Note: the PDK is modified. The flow below ran on IHP SG13G2 with a modified .lib file, in which the cells' delays, pin capacitances and power were randomly rescaled. The results are therefore not those of the original IHP SG13G2. The other PDK files (.lef, .gds, wire RC) are unchanged.

<file path="config.mk">
export PLATFORM = ihp-sg13g2
export DESIGN_NAME = tblink_rpc_call_queue
export DESIGN_NICKNAME = d
export VERILOG_FILES = /design/src/rtl/tblink_rpc_hdl_pkg.sv /design/src/rtl/tblink_rpc_call_queue_chk.sv /design/src/rtl/tblink_rpc_sync_fifo.sv /design/src/rtl/tblink_rpc_call_queue.sv
export SDC_FILE = /design/constraint.sdc
export NUM_CORES = 1
export LEC_CHECK = 0
export ABC_AREA = 1
export BUFFER_PORTS_ARGS = -buffer_cell sg13g2_buf_2
export CAP_MARGIN = 20
export CORE_MARGIN = 22
export CORE_UTILIZATION = 30
export DETAILED_ROUTE_END_ITERATION = 7
export LIB_FILES = /design/modified/sg13g2_stdcell_typ_1p20V_25C.lib
export PLACE_DENSITY_LB_ADDON = 0.12
export SLEW_MARGIN = 20
export SYNTH_ARGS = -nofsm -noshare
export SYNTH_HDL_FRONTEND = slang
export SYNTH_SLANG_ARGS = --single-unit
export TNS_END_PERCENT = 20
</file>
<file path="constraint.sdc">
create_clock -name clock -period 1.5 [get_ports clock]
set_input_delay 0.075 -clock clock [delete_from_list [all_inputs] [get_ports clock]]
set_output_delay 0.075 -clock clock [all_outputs]
set_load 0.05 [all_outputs]
</file>
<file path="src/rtl/tblink_rpc_hdl_pkg.sv">
// Shared types for the tblink RPC HDL call path.
//  - Default payload widths (method id, call id, parameters, return value).
//  - call_req_t: one buffered invocation as it sits in the request FIFO.
//  - slot_state_t: occupancy state of an outstanding-call slot.
package tblink_rpc_hdl_pkg;

    localparam int MID_W    = 8;
    localparam int PARAM_W  = 64;
    localparam int RET_W    = 64;
    localparam int CALLID_W = 64;

    typedef struct packed {
        logic [MID_W-1:0]    method_id;
        logic [CALLID_W-1:0] call_id;
        logic [PARAM_W-1:0]  params;
    } call_req_t;

    typedef enum logic {
        SLOT_FREE = 1'b0,
        SLOT_BUSY = 1'b1
    } slot_state_t;

endpackage

</file>
<file path="src/rtl/tblink_rpc_call_queue_chk.sv">
// Protocol checker for the call queue.
// Ports: clock, reset_n, FIFO push/pop/full/empty strobes, outstanding count.
module tblink_rpc_call_queue_chk #(
    parameter int N_SLOTS = 4,
    parameter int TAG_W   = 2
) (
    input logic           clock,
    input logic           reset_n,
    input logic           push,
    input logic           pop,
    input logic           full,
    input logic           empty,
    input logic [TAG_W:0] outstanding
);

    a_no_push_full: assert property (@(posedge clock) disable iff (!reset_n) !(push && full));
    a_no_pop_empty: assert property (@(posedge clock) disable iff (!reset_n) !(pop && empty));
    a_outstanding:  assert property (@(posedge clock) disable iff (!reset_n)
                                     outstanding <= (TAG_W+1)'(N_SLOTS));

endmodule

</file>
<file path="src/rtl/tblink_rpc_sync_fifo.sv">
// Synchronous FIFO holding pending invocations.
// Ports:
//  clock, reset_n : clock and async active-low reset
//  push, wdata    : write strobe and data (ignored when full)
//  pop            : read strobe (ignored when empty)
//  rdata          : head entry, read from the storage registers
//  full, empty    : status from wrap-bit pointer comparison
// A pushed entry lands in storage on the clock edge, so it appears at rdata
// one cycle after the push at the earliest.
module tblink_rpc_sync_fifo #(
    parameter int DEPTH = 4,
    parameter int WIDTH = 8
) (
    input  logic             clock,
    input  logic             reset_n,
    input  logic             push,
    input  logic [WIDTH-1:0] wdata,
    input  logic             pop,
    output logic [WIDTH-1:0] rdata,
    output logic             full,
    output logic             empty
);

    localparam int AW = $clog2(DEPTH);

    logic [AW:0]      wr_ptr_r;
    logic [AW:0]      rd_ptr_r;
    logic [WIDTH-1:0] mem_r [DEPTH];
    logic             push_ok_s;
    logic             pop_ok_s;

    // Same index with differing wrap bits means the write side has lapped the read side.
    assign full      = (wr_ptr_r[AW] != rd_ptr_r[AW]) && (wr_ptr_r[AW-1:0] == rd_ptr_r[AW-1:0]);
    assign empty     = (wr_ptr_r == rd_ptr_r);
    assign push_ok_s = push && !full;
    assign pop_ok_s  = pop && !empty;
    assign rdata     = mem_r[rd_ptr_r[AW-1:0]];

    // Pointer and storage update; storage is cleared so outputs read zero after reset.
    always_ff @(posedge clock or negedge reset_n) begin
        if (!reset_n) begin
            wr_ptr_r <= '0;
            rd_ptr_r <= '0;
            for (int i = 0; i < DEPTH; i++) begin
                mem_r[i] <= '0;
            end
        end else begin
            if (push_ok_s) begin
                mem_r[wr_ptr_r[AW-1:0]] <= wdata;
                wr_ptr_r                <= wr_ptr_r + (AW+1)'(1);
            end
            if (pop_ok_s) begin
                rd_ptr_r <= rd_ptr_r + (AW+1)'(1);
            end
        end
    end

endmodule

</file>
<file path="src/rtl/tblink_rpc_call_queue.sv">
// Call queue between the DPI invoke shim and a BFM.
// Ports:
//  req_*        : inbound invocations from the shim (valid/ready)
//  inv_*        : invocations issued to the BFM with a slot tag (valid/ready)
//  rsp_*        : BFM responses by tag, any order (valid/ready)
//  out_*        : completions (call id + return value) back to the shim
//  outstanding  : number of busy slots
//  err_bad_tag  : one-cycle pulse when a response names a free slot
module tblink_rpc_call_queue
    import tblink_rpc_hdl_pkg::*;
#(
    parameter int  DEPTH    = 4,
    parameter int  N_SLOTS  = 4,
    parameter int  MID_W    = tblink_rpc_hdl_pkg::MID_W,
    parameter int  PARAM_W  = tblink_rpc_hdl_pkg::PARAM_W,
    parameter int  RET_W    = tblink_rpc_hdl_pkg::RET_W,
    parameter int  CALLID_W = tblink_rpc_hdl_pkg::CALLID_W,
    localparam int TAG_W    = $clog2(N_SLOTS)
) (
    input  logic                clock,
    input  logic                reset_n,
    input  logic                req_valid,
    output logic                req_ready,
    input  logic [MID_W-1:0]    req_method_id,
    input  logic [CALLID_W-1:0] req_call_id,
    input  logic [PARAM_W-1:0]  req_params,
    output logic                inv_valid,
    input  logic                inv_ready,
    output logic [MID_W-1:0]    inv_method_id,
    output logic [PARAM_W-1:0]  inv_params,
    output logic [TAG_W-1:0]    inv_tag,
    input  logic                rsp_valid,
    output logic                rsp_ready,
    input  logic [TAG_W-1:0]    rsp_tag,
    input  logic [RET_W-1:0]    rsp_retval,
    output logic                out_valid,
    input  logic                out_ready,
    output logic [CALLID_W-1:0] out_call_id,
    output logic [RET_W-1:0]    out_retval,
    output logic [TAG_W:0]      outstanding,
    output logic                err_bad_tag
);

    call_req_t           fifo_wdata_s;
    call_req_t           fifo_rdata_s;
    logic                fifo_full_s;
    logic                fifo_empty_s;
    logic                push_s;

    slot_state_t         slot_r     [N_SLOTS];
    logic [CALLID_W-1:0] slot_cid_r [N_SLOTS];
    logic [N_SLOTS-1:0]  busy_s;
    logic [N_SLOTS-1:0]  busy_nxt_s;
    logic [TAG_W-1:0]    free_tag_s;
    logic                any_free_s;
    logic [TAG_W-1:0]    inv_tag_s;
    logic                inv_valid_s;
    logic                issue_fire_s;
    logic                rsp_ready_s;
    logic                rsp_fire_s;
    logic                rsp_hit_s;
    logic [TAG_W:0]      busy_cnt_nxt_s;

    logic                hold_r;
    logic [TAG_W-1:0]    hold_tag_r;
    logic                out_valid_r;
    logic [CALLID_W-1:0] out_call_id_r;
    logic [RET_W-1:0]    out_retval_r;
    logic [TAG_W:0]      outstanding_r;
    logic                err_bad_tag_r;

    assign fifo_wdata_s = '{method_id: req_method_id, call_id: req_call_id, params: req_params};
    assign push_s       = req_valid && !fifo_full_s;

    tblink_rpc_sync_fifo #(
        .DEPTH (DEPTH),
        .WIDTH ($bits(call_req_t))
    ) u_fifo (
        .clock   (clock),
        .reset_n (reset_n),
        .push    (push_s),
        .wdata   (fifo_wdata_s),
        .pop     (issue_fire_s),
        .rdata   (fifo_rdata_s),
        .full    (fifo_full_s),
        .empty   (fifo_empty_s)
    );

    // Slot occupancy and lowest-index free slot, taken from the registered state.
    always_comb begin
        free_tag_s = '0;
        any_free_s = 1'b0;
        for (int i = N_SLOTS - 1; i >= 0; i--) begin
            busy_s[i]  = (slot_r[i] == SLOT_BUSY);
            free_tag_s = busy_s[i] ? free_tag_s : TAG_W'(i);
            any_free_s = any_free_s || !busy_s[i];
        end
    end

    // A stalled offer keeps its tag even if a lower slot frees meanwhile,
    // so the BFM sees stable inv_* until it accepts.
    assign inv_tag_s    = hold_r ? hold_tag_r : free_tag_s;
    assign inv_valid_s  = !fifo_empty_s && any_free_s;
    assign issue_fire_s = inv_valid_s && inv_ready;
    assign rsp_ready_s  = !out_valid_r || out_ready;
    assign rsp_fire_s   = rsp_valid && rsp_ready_s;
    assign rsp_hit_s    = rsp_fire_s && busy_s[rsp_tag];

    // Next occupancy and its popcount; allocated and freed slots are always distinct.
    always_comb begin
        busy_cnt_nxt_s = '0;
        for (int i = 0; i < N_SLOTS; i++) begin
            busy_nxt_s[i]  = (busy_s[i] || (issue_fire_s && (inv_tag_s == TAG_W'(i))))
                             && !(rsp_hit_s && (rsp_tag == TAG_W'(i)));
            busy_cnt_nxt_s = busy_cnt_nxt_s + (TAG_W+1)'(busy_nxt_s[i]);
        end
    end

    // Slot table, completion register, error pulse and offer hold.
    always_ff @(posedge clock or negedge reset_n) begin
        if (!reset_n) begin
            for (int i = 0; i < N_SLOTS; i++) begin
                slot_r[i]     <= SLOT_FREE;
                slot_cid_r[i] <= '0;
            end
            hold_r        <= 1'b0;
            hold_tag_r    <= '0;
            out_valid_r   <= 1'b0;
            out_call_id_r <= '0;
            out_retval_r  <= '0;
            outstanding_r <= '0;
            err_bad_tag_r <= 1'b0;
        end else begin
            for (int i = 0; i < N_SLOTS; i++) begin
                slot_r[i] <= busy_nxt_s[i] ? SLOT_BUSY : SLOT_FREE;
            end
            if (issue_fire_s) begin
                slot_cid_r[inv_tag_s] <= fifo_rdata_s.call_id;
            end
            hold_r     <= inv_valid_s && !inv_ready;
            hold_tag_r <= inv_tag_s;
            if (rsp_hit_s) begin
                out_valid_r   <= 1'b1;
                out_call_id_r <= slot_cid_r[rsp_tag];
                out_retval_r  <= rsp_retval;
            end else if (out_ready) begin
                out_valid_r <= 1'b0;
            end
            outstanding_r <= busy_cnt_nxt_s;
            err_bad_tag_r <= rsp_fire_s && !busy_s[rsp_tag];
        end
    end

    assign req_ready     = !fifo_full_s;
    assign inv_valid     = inv_valid_s;
    assign inv_method_id = fifo_rdata_s.method_id;
    assign inv_params    = fifo_rdata_s.params;
    assign inv_tag       = inv_tag_s;
    assign rsp_ready     = rsp_ready_s;
    assign out_valid     = out_valid_r;
    assign out_call_id   = out_call_id_r;
    assign out_retval    = out_retval_r;
    assign outstanding   = outstanding_r;
    assign err_bad_tag   = err_bad_tag_r;

    tblink_rpc_call_queue_chk #(
        .N_SLOTS (N_SLOTS),
        .TAG_W   (TAG_W)
    ) u_chk (
        .clock       (clock),
        .reset_n     (reset_n),
        .push        (push_s),
        .pop         (issue_fire_s),
        .full        (fifo_full_s),
        .empty       (fifo_empty_s),
        .outstanding (outstanding_r)
    );

endmodule
</file>
<file path="ihp-sg13g2_excerpts/config.mk">
# Some lines of ihp-sg13g2/config.mk
# The design's config.mk overrides what is set with ?=.
export DONT_USE_CELLS += \
sg13g2_lgcp_1 \
sg13g2_sighold \
sg13g2_slgcp_1 \
sg13g2_dfrbp_2
export CORE_MARGIN ?= 17.5
export PLACE_DENSITY ?= 0.65
export MIN_ROUTING_LAYER    ?= Metal2
export MAX_ROUTING_LAYER    ?= Metal5
</file>
<file path="ihp-sg13g2_excerpts/tech.lef">
# Some lines of ihp-sg13g2/lef/sg13g2_tech.lef
LAYER Metal2
  TYPE ROUTING ;
  DIRECTION VERTICAL ;
  PITCH 0.48 ;
  WIDTH 0.20 ;
END Metal2
LAYER Metal3
  TYPE ROUTING ;
  DIRECTION HORIZONTAL ;
  PITCH 0.42 ;
  WIDTH 0.20 ;
END Metal3
LAYER Metal4
  TYPE ROUTING ;
  DIRECTION VERTICAL ;
  PITCH 0.48 ;
  WIDTH 0.20 ;
END Metal4
LAYER Metal5
  TYPE ROUTING ;
  DIRECTION HORIZONTAL ;
  PITCH 0.42 ;
  WIDTH 0.20 ;
END Metal5
# Some lines of ihp-sg13g2/lef/sg13g2_stdcell.lef
SITE CoreSite
  CLASS CORE ;
  SIZE 0.48 BY 3.78 ;
END CoreSite
</file>
<file path="ihp-sg13g2_excerpts/setRC.tcl">
# Some lines of ihp-sg13g2/setRC.tcl
# Resistance in kohm and capacitance in pF, per um of wire. Final timing uses extracted values instead.
set_layer_rc -layer Metal2 -resistance 2.53519E-03 -capacitance 1.69121E-04
set_layer_rc -layer Metal3 -resistance 1.54329E-03 -capacitance 1.82832E-04
set_layer_rc -layer Metal4 -resistance 6.31424E-04 -capacitance 1.66454E-04
set_layer_rc -layer Metal5 -resistance 6.84051E-04 -capacitance 8.57431E-05
set_wire_rc -signal -resistance 2.07259E-03 -capacitance 1.73072E-04
set_wire_rc -clock -resistance 2.48603E-03 -capacitance 1.44812E-04
</file>
<file path="ihp-sg13g2_excerpts/modified/cells.lib">
/* modified .lib (not the original values) */
/* Excerpt of the modified library that the flow read. Cells: for some kinds of gate, the type with
   the most total area after synthesis. It also covers part of the worst setup path after layout.
   Some of that path's arcs have their delay table, with only the index points near the path's slews
   and loads. Further tables are examples, with their first few index points only. Everything else
   is left out. */
/* /design/modified/sg13g2_stdcell_typ_1p20V_25C.lib (modified) */
library (sg13g2_stdcell_typ_1p20V_25C) {
  delay_model : table_lookup;
  capacitive_load_unit (1,pf);
  leakage_power_unit : "1pW";
  time_unit : "1ns";
  voltage_unit : "1V";
  nom_voltage : 1.2;
  power_lut_template (POWER_7x7ds1) {
    variable_1 : input_transition_time;
    variable_2 : total_output_net_capacitance;
  }
  lu_table_template (TIMING_DELAY_7x7ds1) {
    variable_1 : input_net_transition;
    variable_2 : total_output_net_capacitance;
  }
  power_lut_template (passive_POWER_7x1ds1) {
    variable_1 : input_transition_time;
  }
  cell (sg13g2_a21oi_2) {
    area : 14.5152;
    cell_leakage_power : 517.418;
    pin (Y) {
      direction : "output";
      function : "!((A1*A2)+B1)";
      max_capacitance : 0.6;
      timing () {
        related_pin : "A1";
        timing_sense : negative_unate;
        timing_type : combinational;
        cell_rise (TIMING_DELAY_7x7ds1) {
          index_1 ("0.0186, 0.0966");
          index_2 ("0.001, 0.0468");
          values ( \
            "0.0439699, 0.183876", \
            "0.0693168, 0.21722" \
          );
        }
      }
    }
    pin (A1) {
      direction : "input";
      capacitance : 0.00720817;
    }
    pin (A2) {
      direction : "input";
      capacitance : 0.00753955;
    }
    pin (B1) {
      direction : "input";
      capacitance : 0.00699374;
    }
  }
  cell (sg13g2_and2_1) {
    area : 9.072;
    cell_leakage_power : 167.884;
    pin (X) {
      direction : "output";
      function : "(A*B)";
      max_capacitance : 0.3;
      timing () {
        related_pin : "A";
        timing_sense : positive_unate;
        timing_type : combinational;
        cell_rise (TIMING_DELAY_7x7ds1) {
          index_1 ("0.0186, 0.0966");
          index_2 ("0.001, 0.0234, 0.039");
          values ( \
            "0.116021, 0.236394, 0.312874", \
            "0.172353, 0.294429, 0.370776" \
          );
        }
      }
    }
    pin (A) {
      direction : "input";
      capacitance : 0.00259341;
    }
    pin (B) {
      direction : "input";
      capacitance : 0.00258684;
    }
  }
  cell (sg13g2_buf_1) {
    area : 7.2576;
    cell_leakage_power : 248.213;
    pin (X) {
      direction : "output";
      function : "A";
      max_capacitance : 0.3;
      timing () {
        related_pin : "A";
        timing_sense : positive_unate;
        timing_type : combinational;
        cell_fall (TIMING_DELAY_7x7ds1) {
          index_1 ("0.0186, 0.0966, 0.174");
          index_2 ("0.001, 0.0234, 0.039");
          values ( \
            "0.0584951, 0.119759, 0.158479", \
            "0.0948842, 0.157771, 0.196564", \
            "0.117017, 0.181445, 0.220359" \
          );
        }
      }
    }
    pin (A) {
      direction : "input";
      capacitance : 0.00271607;
    }
  }
  cell (sg13g2_buf_2) {
    area : 9.072;
    pin (X) {
      direction : "output";
      function : "A";
      max_capacitance : 0.6;
      timing () {
        related_pin : "A";
        timing_sense : positive_unate;
        timing_type : combinational;
        cell_fall (TIMING_DELAY_7x7ds1) {
          index_1 ("0.0966, 0.174");
          index_2 ("0.001, 0.0468");
          values ( \
            "0.108035, 0.177765", \
            "0.134512, 0.206357" \
          );
        }
      }
    }
    pin (A) {
      direction : "input";
      capacitance : 0.00314311;
    }
  }
  cell (sg13g2_dfrbpq_1) {
    area : 48.9888;
    cell_leakage_power : 592.199;
    pin (Q) {
      direction : "output";
      function : "IQ";
      max_capacitance : 0.3;
    }
    pin (CLK) {
      direction : "input";
      capacitance : 0.00282507;
      internal_power () {
        rise_power (passive_POWER_7x1ds1) {
          index_1 ("0.0186, 0.0966");
          values ( \
            "0.00883744, 0.0085284" \
          );
        }
      }
    }
    pin (D) {
      direction : "input";
      capacitance : 0.00144801;
    }
    pin (RESET_B) {
      direction : "input";
      capacitance : 0.00518839;
    }
    ff (IQ,IQN) {
      clear : "RESET_B'";
      clocked_on : "CLK";
      next_state : "D";
    }
  }
  cell (sg13g2_dfrbpq_2) {
    area : 50.8032;
    pin (Q) {
      direction : "output";
      function : "IQ";
      max_capacitance : 0.6;
      timing () {
        related_pin : "CLK";
        timing_sense : non_unate;
        timing_type : rising_edge;
        cell_fall (TIMING_DELAY_7x7ds1) {
          index_1 ("0.0186, 0.0966");
          index_2 ("0.001, 0.0468");
          values ( \
            "0.200155, 0.275003", \
            "0.245248, 0.320009" \
          );
        }
      }
    }
    pin (CLK) {
      direction : "input";
      capacitance : 0.00283464;
    }
    pin (D) {
      direction : "input";
      capacitance : 0.00145175;
    }
    pin (RESET_B) {
      direction : "input";
      capacitance : 0.00523333;
    }
    ff (IQ,IQN) {
      clear : "RESET_B'";
      clocked_on : "CLK";
      next_state : "D";
    }
  }
  cell (sg13g2_inv_1) {
    area : 5.4432;
    cell_leakage_power : 112.776;
    pin (Y) {
      direction : "output";
      function : "!(A)";
      max_capacitance : 0.3;
    }
    pin (A) {
      direction : "input";
      capacitance : 0.0031542;
    }
  }
  cell (sg13g2_inv_2) {
    area : 7.2576;
    pin (Y) {
      direction : "output";
      function : "!(A)";
      max_capacitance : 0.6;
      timing () {
        related_pin : "A";
        timing_sense : negative_unate;
        timing_type : combinational;
        cell_rise (TIMING_DELAY_7x7ds1) {
          index_1 ("0.0186, 0.0966");
          index_2 ("0.001, 0.0468, 0.078");
          values ( \
            "0.0234252, 0.110436, 0.167089", \
            "0.0440992, 0.165998, 0.224923" \
          );
        }
      }
    }
    pin (A) {
      direction : "input";
      capacitance : 0.00624237;
    }
  }
  cell (sg13g2_mux2_1) {
    area : 18.144;
    cell_leakage_power : 576.433;
    pin (X) {
      direction : "output";
      function : "(!S*A0)+(S*A1)";
      max_capacitance : 0.3;
      timing () {
        related_pin : "A0";
        timing_sense : positive_unate;
        timing_type : combinational;
        cell_rise (TIMING_DELAY_7x7ds1) {
          index_1 ("0.0186, 0.0966, 0.174");
          index_2 ("0.001, 0.0234");
          values ( \
            "0.102647, 0.1944", \
            "0.148788, 0.240974", \
            "0.180187, 0.273533" \
          );
        }
      }
      internal_power () {
        related_pin : "S";
        rise_power (POWER_7x7ds1) {
          index_1 ("0.0186, 0.0966");
          index_2 ("0.001, 0.0234");
          values ( \
            "0.00662604, 0.00690388", \
            "0.00655936, 0.00682311" \
          );
        }
      }
    }
    pin (A0) {
      direction : "input";
      capacitance : 0.00333666;
    }
    pin (A1) {
      direction : "input";
      capacitance : 0.00346153;
    }
    pin (S) {
      direction : "input";
      capacitance : 0.00606037;
    }
  }
  cell (sg13g2_nand2_1) {
    area : 7.2576;
    cell_leakage_power : 194.177;
    pin (Y) {
      direction : "output";
      function : "!(A*B)";
      max_capacitance : 0.3;
      internal_power () {
        related_pin : "B";
        rise_power (POWER_7x7ds1) {
          index_1 ("0.0186, 0.0966, 0.174");
          index_2 ("0.001, 0.0234, 0.039");
          values ( \
            "0.00151534, 0.00162995, 0.00161078", \
            "0.00139683, 0.0015242, 0.00152824", \
            "0.00148721, 0.0014763, 0.00150512" \
          );
        }
      }
    }
    pin (A) {
      direction : "input";
      capacitance : 0.00300137;
    }
    pin (B) {
      direction : "input";
      capacitance : 0.00309724;
    }
  }
  cell (sg13g2_nand2_2) {
    area : 10.8864;
    pin (Y) {
      direction : "output";
      function : "!(A*B)";
      max_capacitance : 0.6;
      timing () {
        related_pin : "A";
        timing_sense : negative_unate;
        timing_type : combinational;
        cell_fall (TIMING_DELAY_7x7ds1) {
          index_1 ("0.0186, 0.0966, 0.174");
          index_2 ("0.001, 0.0468, 0.078");
          values ( \
            "0.0297021, 0.137481, 0.208634", \
            "0.0520707, 0.181777, 0.253794", \
            "0.0646916, 0.220252, 0.296687" \
          );
        }
      }
    }
    pin (A) {
      direction : "input";
      capacitance : 0.00581528;
    }
    pin (B) {
      direction : "input";
      capacitance : 0.00594166;
    }
  }
  cell (sg13g2_nand4_1) {
    area : 10.8864;
    pin (Y) {
      direction : "output";
      function : "!(A*B*C*D)";
      max_capacitance : 0.3;
      timing () {
        related_pin : "A";
        timing_sense : negative_unate;
        timing_type : combinational;
        cell_rise (TIMING_DELAY_7x7ds1) {
          index_1 ("0.0186, 0.0966, 0.174");
          index_2 ("0.001, 0.0234");
          values ( \
            "0.0291622, 0.0971051", \
            "0.0562021, 0.143378", \
            "0.0696266, 0.180278" \
          );
        }
      }
    }
    pin (A) {
      direction : "input";
      capacitance : 0.00298587;
    }
    pin (B) {
      direction : "input";
      capacitance : 0.00313075;
    }
    pin (C) {
      direction : "input";
      capacitance : 0.00315023;
    }
    pin (D) {
      direction : "input";
      capacitance : 0.00311931;
    }
  }
  cell (sg13g2_nor2_2) {
    area : 10.8864;
    cell_leakage_power : 276.988;
    pin (Y) {
      direction : "output";
      function : "!(A+B)";
      max_capacitance : 0.3;
      timing () {
        related_pin : "A";
        timing_sense : negative_unate;
        timing_type : combinational;
        cell_rise (TIMING_DELAY_7x7ds1) {
          index_1 ("0.0186, 0.0966");
          index_2 ("0.001, 0.0234");
          values ( \
            "0.0642132, 0.173111", \
            "0.102247, 0.223144" \
          );
        }
      }
    }
    pin (A) {
      direction : "input";
      capacitance : 0.00760235;
    }
    pin (B) {
      direction : "input";
      capacitance : 0.00734166;
    }
  }
  cell (sg13g2_o21ai_1) {
    area : 9.072;
    cell_leakage_power : 201.358;
    pin (Y) {
      direction : "output";
      function : "!((A1+A2)*B1)";
      max_capacitance : 0.3;
      timing () {
        related_pin : "A2";
        timing_sense : negative_unate;
        timing_type : combinational;
        cell_rise (TIMING_DELAY_7x7ds1) {
          index_1 ("0.0186, 0.0966");
          index_2 ("0.001, 0.0234");
          values ( \
            "0.0771986, 0.2856", \
            "0.116025, 0.332629" \
          );
        }
      }
    }
    pin (A1) {
      direction : "input";
      capacitance : 0.00296696;
    }
    pin (A2) {
      direction : "input";
      capacitance : 0.00293973;
    }
    pin (B1) {
      direction : "input";
      capacitance : 0.00282447;
    }
  }
  cell (sg13g2_xnor2_1) {
    area : 14.5152;
    cell_leakage_power : 301.889;
    pin (Y) {
      direction : "output";
      function : "!(A^B)";
      max_capacitance : 0.3;
      timing () {
        related_pin : "A";
        timing_sense : non_unate;
        timing_type : combinational;
        cell_rise (TIMING_DELAY_7x7ds1) {
          index_1 ("0.0186, 0.0966");
          index_2 ("0.001, 0.0234, 0.039");
          values ( \
            "0.0870338, 0.298264, 0.442155", \
            "0.1311, 0.349733, 0.494206" \
          );
        }
      }
    }
    pin (A) {
      direction : "input";
      capacitance : 0.0075332;
    }
    pin (B) {
      direction : "input";
      capacitance : 0.00681834;
    }
  }
}
</file>
# results with the modified .lib
# Yosys cells after proc, flatten, opt, wreduce, memory -nomap -nowiden
# Index checks and enable logic that the tools add are counted.
# totals
wordCells,119
regBits,946
in_bits,208
output_inout_bits,210
# op_classes
mux,25
addsub,5
n_eq_ne,9
reduce_logical,48
n_lt_le_gt_ge,7
n_bitwise,4
# op_table
op,count
bitwise mux 544 bit,1
two-way mux 136 bit,3
binary-select mux 136 bit (select 2 bit),1
demux 136 bit (select 2 bit),1
bitwise mux 256 bit,1
two-way mux 64 bit,3
binary-select mux 64 bit (select 2 bit),1
demux 64 bit (select 2 bit),1
logical AND 1 bit,24
zero test 1 bit,13
"greater-or-equal comparator 3 bit, second input constant",4
NOT 2 -> 3 bit,4
two-way mux 2 bit,5
"equality test 2 bit, second input constant",4
logical OR 1 bit,8
two-way mux 1 bit,7
"adder 3 x 1 -> 3 bit, second input constant",2
"less-than comparator 3 x 1 -> 1 bit, second input constant",2
"equality test 2 x 1 -> 1 bit, second input constant",2
zero test 2 bit,2
adder 2 x 1 -> 3 bit,1
adder 3 x 1 -> 3 bit,1
equality test 3 bit,1
"less-than comparator 2 x 3 -> 1 bit, second input constant",1
other kinds (5),5

# Depth between registers and ports, before layout
# logic_depth
ltp_word,12
ltp_mapped,18
depth_no_buf,16

# By module
# Synthesis repeated with hierarchy kept, for this count alone.
# unflattened
cells_unflattened,5004
hier_area_um2,83065.0
# modules_own_cells
module,area_per_inst_um2,cells_each,seq_area_each_um2,n_inst
tblink_rpc_sync_fifo,52644.8,3383,26943.8,1
tblink_rpc_call_queue,30420.2,1621,19399.6,1

# Worst setup path before layout
# Ideal clock, no wire load.
# synth_timing
path_kind,register -> register
from,"register out_valid_r, in the netlist out_valid"
to,"register out_call_id_r[54], in the netlist out_call_id[54]"
path_stages_with_launch,9
slack_ps,-553
n_path_buf,4
synth_period_minus_slack_ps,2053
t_arrival_ps,1899
setup_ps,154
required_ps,1346
cell_sequence,dfrbpq_1 nand2b_1 and2_1 buf_1 nand2_2 buf_8 buf_2 buf_2 mux2_1
# synth_between
elab_chain_cells,4
# synth_rtl
element,line,text
from (decl),tblink_rpc_call_queue.sv:66,logic out_valid_r;
from (signal assigned),tblink_rpc_call_queue.sv:128,out_valid_r <= 1'b0;
from (signal assigned),tblink_rpc_call_queue.sv:143,out_valid_r <= 1'b1;
from (signal assigned),tblink_rpc_call_queue.sv:147,out_valid_r <= 1'b0;
zero test 1 bit,tblink_rpc_call_queue.sv:105,assign rsp_ready_s = !out_valid_r || out_ready;
logical OR 1 bit,tblink_rpc_call_queue.sv:105,
via rsp_ready,tblink_rpc_call_queue.sv:33,"output logic rsp_ready,"
logical AND 1 bit,tblink_rpc_call_queue.sv:106,assign rsp_fire_s = rsp_valid && rsp_ready_s;
logical AND 1 bit,tblink_rpc_call_queue.sv:107,assign rsp_hit_s = rsp_fire_s && busy_s[rsp_tag];
to (signal assigned),tblink_rpc_call_queue.sv:144,out_call_id_r <= slot_cid_r[rsp_tag];
to (decl),tblink_rpc_call_queue.sv:67,logic [CALLID_W-1:0] out_call_id_r;
# The timed path passes the listed nets, and every way through them passes these cells.
# A chain may end at the register's enable or synchronous reset.

# Final worst setup path
# layout_timing
from,register u_fifo.rd_ptr_r[0]
to,register u_fifo.mem_r[318] (netlist bit)
# layout_between
elab_chain_cells,5
# layout_rtl
element,line,text
from (decl),tblink_rpc_sync_fifo.sv:27,logic [AW:0] rd_ptr_r;
from (signal assigned),tblink_rpc_sync_fifo.sv:53,rd_ptr_r <= rd_ptr_r + (AW+1)'(1);
equality test 2 bit (*),tblink_rpc_sync_fifo.sv:33,assign full = (wr_ptr_r[AW] != rd_ptr_r[AW]) && (wr_ptr_r[AW-1:0] == rd_ptr_r[AW-1:0]);
logical AND 1 bit (*),tblink_rpc_sync_fifo.sv:33,
zero test 1 bit (*),"tblink_rpc_sync_fifo.sv:35, tblink_rpc_call_queue.sv:73",
logical AND 1 bit,tblink_rpc_call_queue.sv:73,assign push_s = req_valid && !fifo_full_s;
logical AND 1 bit (*),tblink_rpc_sync_fifo.sv:35,assign push_ok_s = push && !full;
"to (signal, indexed assignment)",tblink_rpc_sync_fifo.sv:49,mem_r[wr_ptr_r[AW-1:0]] <= wdata;
to (decl),tblink_rpc_sync_fifo.sv:28,logic [WIDTH-1:0] mem_r [DEPTH];
# Every way passes the cells marked *; elsewhere a longest branch is shown, timed or not.

# The excerpt's cells in the synthesized netlist
# synth_cell_usage
lib_cell,count,total_area_um2
dfrbpq_1,946,46343.4
nand2_1,1102,7997.9
mux2_1,384,6967.3
o21ai_1,546,4953.3
buf_1,241,1749.1
buf_2,95,861.8
inv_1,156,849.1
nand4_1,66,718.5
nand2_2,12,130.6
inv_2,11,79.8
xnor2_1,5,72.6
a21oi_2,3,43.5
nor2_2,2,21.8
and2_1,1,9.1
types not in the excerpt (9),657,6696.9
all cells,4227,77494.8

# Worst setup path after layout, arc by arc
# With extracted wires. A load is pins plus wire; the timer also models wire resistance, so a delay can differ from the table's value at that load.
# layout_launch
path_kind,register -> register
launch_clock_arrival_ns,0.4911
# layout_path_arcs
lib_cell,pins,edges,wire_delay_in_ns,input_transition_ns,fanout,load_pF,arc_delay_ns
dfrbpq_2,CLK to Q,rise to fall,0.0000,0.0274,4,0.0407,0.2697
buf_1,A to X,fall to fall,0.0007,0.0901,1,0.0076,0.1104
nand2_2,A to Y,fall to rise,0.0001,0.0383,1,0.0072,0.0374
nand2_2,A to Y,rise to fall,0.0001,0.0442,2,0.0082,0.0552
buf_1,A to X,fall to fall,0.0001,0.0426,1,0.0055,0.0822
nand4_1,A to Y,fall to rise,0.0000,0.0302,2,0.0138,0.0735
buf_1,A to X,rise to rise,0.0004,0.0840,1,0.0088,0.1116
nand2_2,A to Y,rise to fall,0.0001,0.0511,2,0.0118,0.0666
inv_2,A to Y,fall to rise,0.0001,0.0557,4,0.0169,0.0691
buf_1,A to X,rise to rise,0.0001,0.0607,1,0.0054,0.0896
nand3_1,A to Y,rise to fall,0.0001,0.0363,2,0.0101,0.1135
buf_2,A to X,fall to fall,0.0001,0.1154,1,0.0304,0.1590
buf_16,A to X,fall to fall,0.0009,0.0671,8,0.1462,0.1201
buf_16,A to X,fall to fall,0.0100,0.0527,8,0.1342,0.1116
buf_16,A to X,fall to fall,0.0061,0.0472,7,0.0436,0.0934
buf_8,A to X,fall to fall,0.0009,0.0274,2,0.0080,0.0774
o21ai_1,A2 to Y,fall to rise,0.0000,0.0211,1,0.0047,0.1130
# layout_path_end
t_arrival_ns,2.2640
required_ns,1.8319
slack_ns,-0.4321

# results with the modified .lib
==> run_results.csv <==
group,metric,value,unit
worst_hold_path,worstHoldPathType,"in2reg",
cells_and_area,num_antenna_cells,0,
worst_setup_path,cp_top_family,"buffers and inverters",
clock_tree,numCtsBuffers,168,
routing,dr.pass1.iters,5,
worst_setup_path,critPathMaxFanout,8,
worst_setup_path,cp.depth,16,
worst_setup_path,path_buf_inv,10,
clock_tree,clk_pin_slew,0.03,ns
run_status,violations,"max-fanout violations, negative setup slack",
place,globalplace.congestion,0.543,
worst_setup_path,crit_top_cell,"buf_1",
sta,timing.final.ws_setup,-0.432,ns
routing,dr.first_iter.drc_count,978,
cells_and_area,drive_gt1_frac,0.234,
routing,drt_wl_total,183000,um
grt,globalRouteOverflowTotal,0,
synthesis,synthCells,4227,
worst_setup_path,endpoint,"u_fifo.mem_r[318]",
sta,finalSetupViolCount,975,
sta,setup-tns-final,-267.50,ns
sta,slew_violations,0,
synthesis,synth_cell_types,23,
clock_tree,h-tree-depth,5,
die,design.core.area,257000,um^2
place,dp.cells,5075,
clock_tree,clockBufferDepth,4,
sta,fmax,518,MHz
die,initial_core_util,0.301,
synthesis,synth_area_leaders,"dfrbpq_1 60%, nand2_1 10%, mux2_1 9.0%",
cells_and_area,stdcell_count,5522,
worst_setup_path,crit_type,"reg2reg",
worst_setup_path,r2r_slack,-0.43,ns
clock_tree,cts_sinks,946,
sta,hold_violations,0,
die,pin_count,418,
routing,vias_per_cell,5.85,
routing,antenna_left,0,
sta,fin_skew,0.0182,ns
worst_setup_path,crit_path_top_delay_cell,"dfrbpq_2",
synthesis,ys_warn_count,1,
sta,period_minus_slack,1.93,ns
clock_tree,cts_tree,"built",
cells_and_area,final_nets,5722,
place,io_buffers,417,
sta,grt_setup_unrepaired,"true",
worst_setup_path,max_stage_delay,0.27,ns
synthesis,syn-cell-area,77500,um^2
worst_setup_path,r2r_start,"u_fifo.rd_ptr_r[0]",
synthesis,synth_area_leader_cell,"dfrbpq_1",
power_and_ir_drop,power.density,1040,nW/um^2
worst_setup_path,crit_path_start,"u_fifo.rd_ptr_r[0]",
sta,max_slew_margin,0.884,
synthesis,syn_nets,4435,
clock_tree,clk_latency,0.51,ns
routing,wl_per_cell,33.1,um
power_and_ir_drop,power,0.108,W
die,die_w,552,um
die,tap_cells,0,
flow_run,maxCapViolCount,0,
sta,worst_slew_pin_slew,0.290,ns
routing,vias,32308,
die,rows,134,
worst_setup_path,rr_worst_depth,16,
clock_tree,cts-root-buf,"buf_16",
grt,grt_usage,0.0764,
cells_and_area,syn2layout_area_growth,34.9,%
power_and_ir_drop,irDropWorstVdd,51.7,mV
routing,drc_errors,0,
worst_setup_path,end_kind,"flip-flop",
sta,fin_crit_sh,1.29,
grt,antenna_found_initial,2,
synthesis,avgSynthCellArea,18.3,um^2
run_status,run_status,"finished, violations left",
worst_setup_path,regToRegEndpoint,"u_fifo.mem_r[318]",
place,hpwl,139000,um
sta,drv_fanout,1,
worst_setup_path,arrival,2.26,ns
sta,hold_ws,0.216,ns
power_and_ir_drop,leakage,15500,nW
die,die_area,305000,um^2
grt,grt_pass1_vias,35869,
worst_setup_path,path_cells,"buf_1 > nand2_2 > nand2_2 > buf_1 > nand4_1 > buf_1 > nand2_2 > inv_2 > buf_1 > nand3_1 > buf_2 > buf_16 > buf_16 > buf_16 > buf_8 > o21ai_1",
place,dp_slack,-0.487,ns
synthesis,yosysSeqAreaShare,0.598,
worst_setup_path,critPathLaunchType,"flip-flop",
grt,grt_pass1_wl,270000,um
grt,grt_max_degree,17,
synthesis,yosysTopAreaCellShare,0.598,
die,die_y,552,um
worst_setup_path,cp_data_required_time,1.83,ns
synthesis,synth.ff_latch_count,946,
## Yosys cell counts, drive strengths merged
| cell | instances |
|---|---|
| dfrbpq | 946 |
| nor2 | 2 |
| nand4 | 66 |
| nand2 | 1114 |
| mux2 | 384 |
| inv | 172 |
| a21oi | 5 |
| and2 | 1 |
| o21ai | 546 |
| nand2b | 278 |
| a22oi | 2 |
| xnor2 | 5 |
| buf | 415 |
| nand3 | 291 |
## layer usage
metal   vias to the layer above  track usage  routed length, um
Metal1                    17209            -                  -
Metal2                    14964        0.162              87700
Metal3                      133        0.145              94600
Metal4                        2            0                745
Metal5                        -            0                  7
## placed cells by master, fill, tap and decap left out
cell type         n
a21oi_2           3
nand2b_2          1
dlygate4sd3_1   208
buf_8           179
buf_2           486
inv_1           152
nand2_2         113
mux2_1          384
nand4_1          66
inv_2            11
inv_4             8
xnor2_1           5
nand2b_1        277
inv_8             1
dfrbpq_2          4
dfrbpq_1        942
o21ai_1         546
and2_1            1
buf_4           191
nand2_1        1001
a21oi_1           2
nand3_1         291
buf_1           352
nor2_2            2
a22oi_1           2
buf_16          294
## tightest hold or removal path, cell delays in order
cell,delay [ns]
dlygate4sd3_1,0.38
buf_2,0.08
mux2_1,0.11
## state kept, by name (all words and copies together) (netlist names)
name             count
hold_r               1
slot_cid_r         256
out_valid            1
outstanding          3
u_fifo.mem_r       544
out_retval          64
u_fifo.rd_ptr_r      3
u_fifo.wr_ptr_r      3
busy_s               4
err_bad_tag          1
out_call_id         64
hold_tag_r           2
## power by group
group / internal, W / switching, W
logic: 0.0181 / 0.0221
clock network: 0.0152 / 0.00909
registers: 0.0400 / 0.00381
total: 0.0733 / 0.0350
## worst min-delay path by stage
stage	start	cells past startpoint	end	slack (ns)
after floorplan	reset_n	0	busy_s[0]	0.19
after global placement	rsp_retval[46]	2	out_retval[46]	0.32
after detailed placement	rsp_retval[49]	2	out_retval[49]	0.32
after CTS	rsp_retval[49]	3	out_retval[49]	0.02
after global routing	rsp_retval[49]	3	out_retval[49]	0.02
final	rsp_retval[49]	3	out_retval[49]	0.22
## repair_timing
item / in CTS / in global routing
pin swaps: 60 / 25
setup endpoints to repair: 988 / 1015
resized for setup: 482 / 69
endpoints found under the hold margin: 625 / 0
hold buffers: 208 / 0
setup buffers: 52 / 10
## layout make-up
type                       count  area [um^2]
inverter                     172         1010
clock buffer                 178         8070
sequential                   946        46400
timing repair buffer        1532        22600
multi-input combinational   2694        26500
fill                       15424       153000
## logic make-up (layout without fill, tap and decap cells)
logic type                after synthesis  count (layout)  share of synthesized area
buffers and inverters                 587            1882                     0.0649
AOI/OAI and AO/OA                     553             553                     0.0650
and+or+nand+nor                      1752            1752                      0.181
DFF                                   946             946                      0.598
muxes                                 384             384                     0.0899
xor gates and xnor gates                5               5                   0.000937
## metrics by stage
stage | utilization | cell area [um^2]
floorplan | - | 78100
global placement | 0.342 | 87900
detailed placement | 0.342 | 87900
CTS | 0.404 | 104000
global route | 0.406 | 105000
finish | 0.406 | 105000
Power figures use the tool's default switching activity.
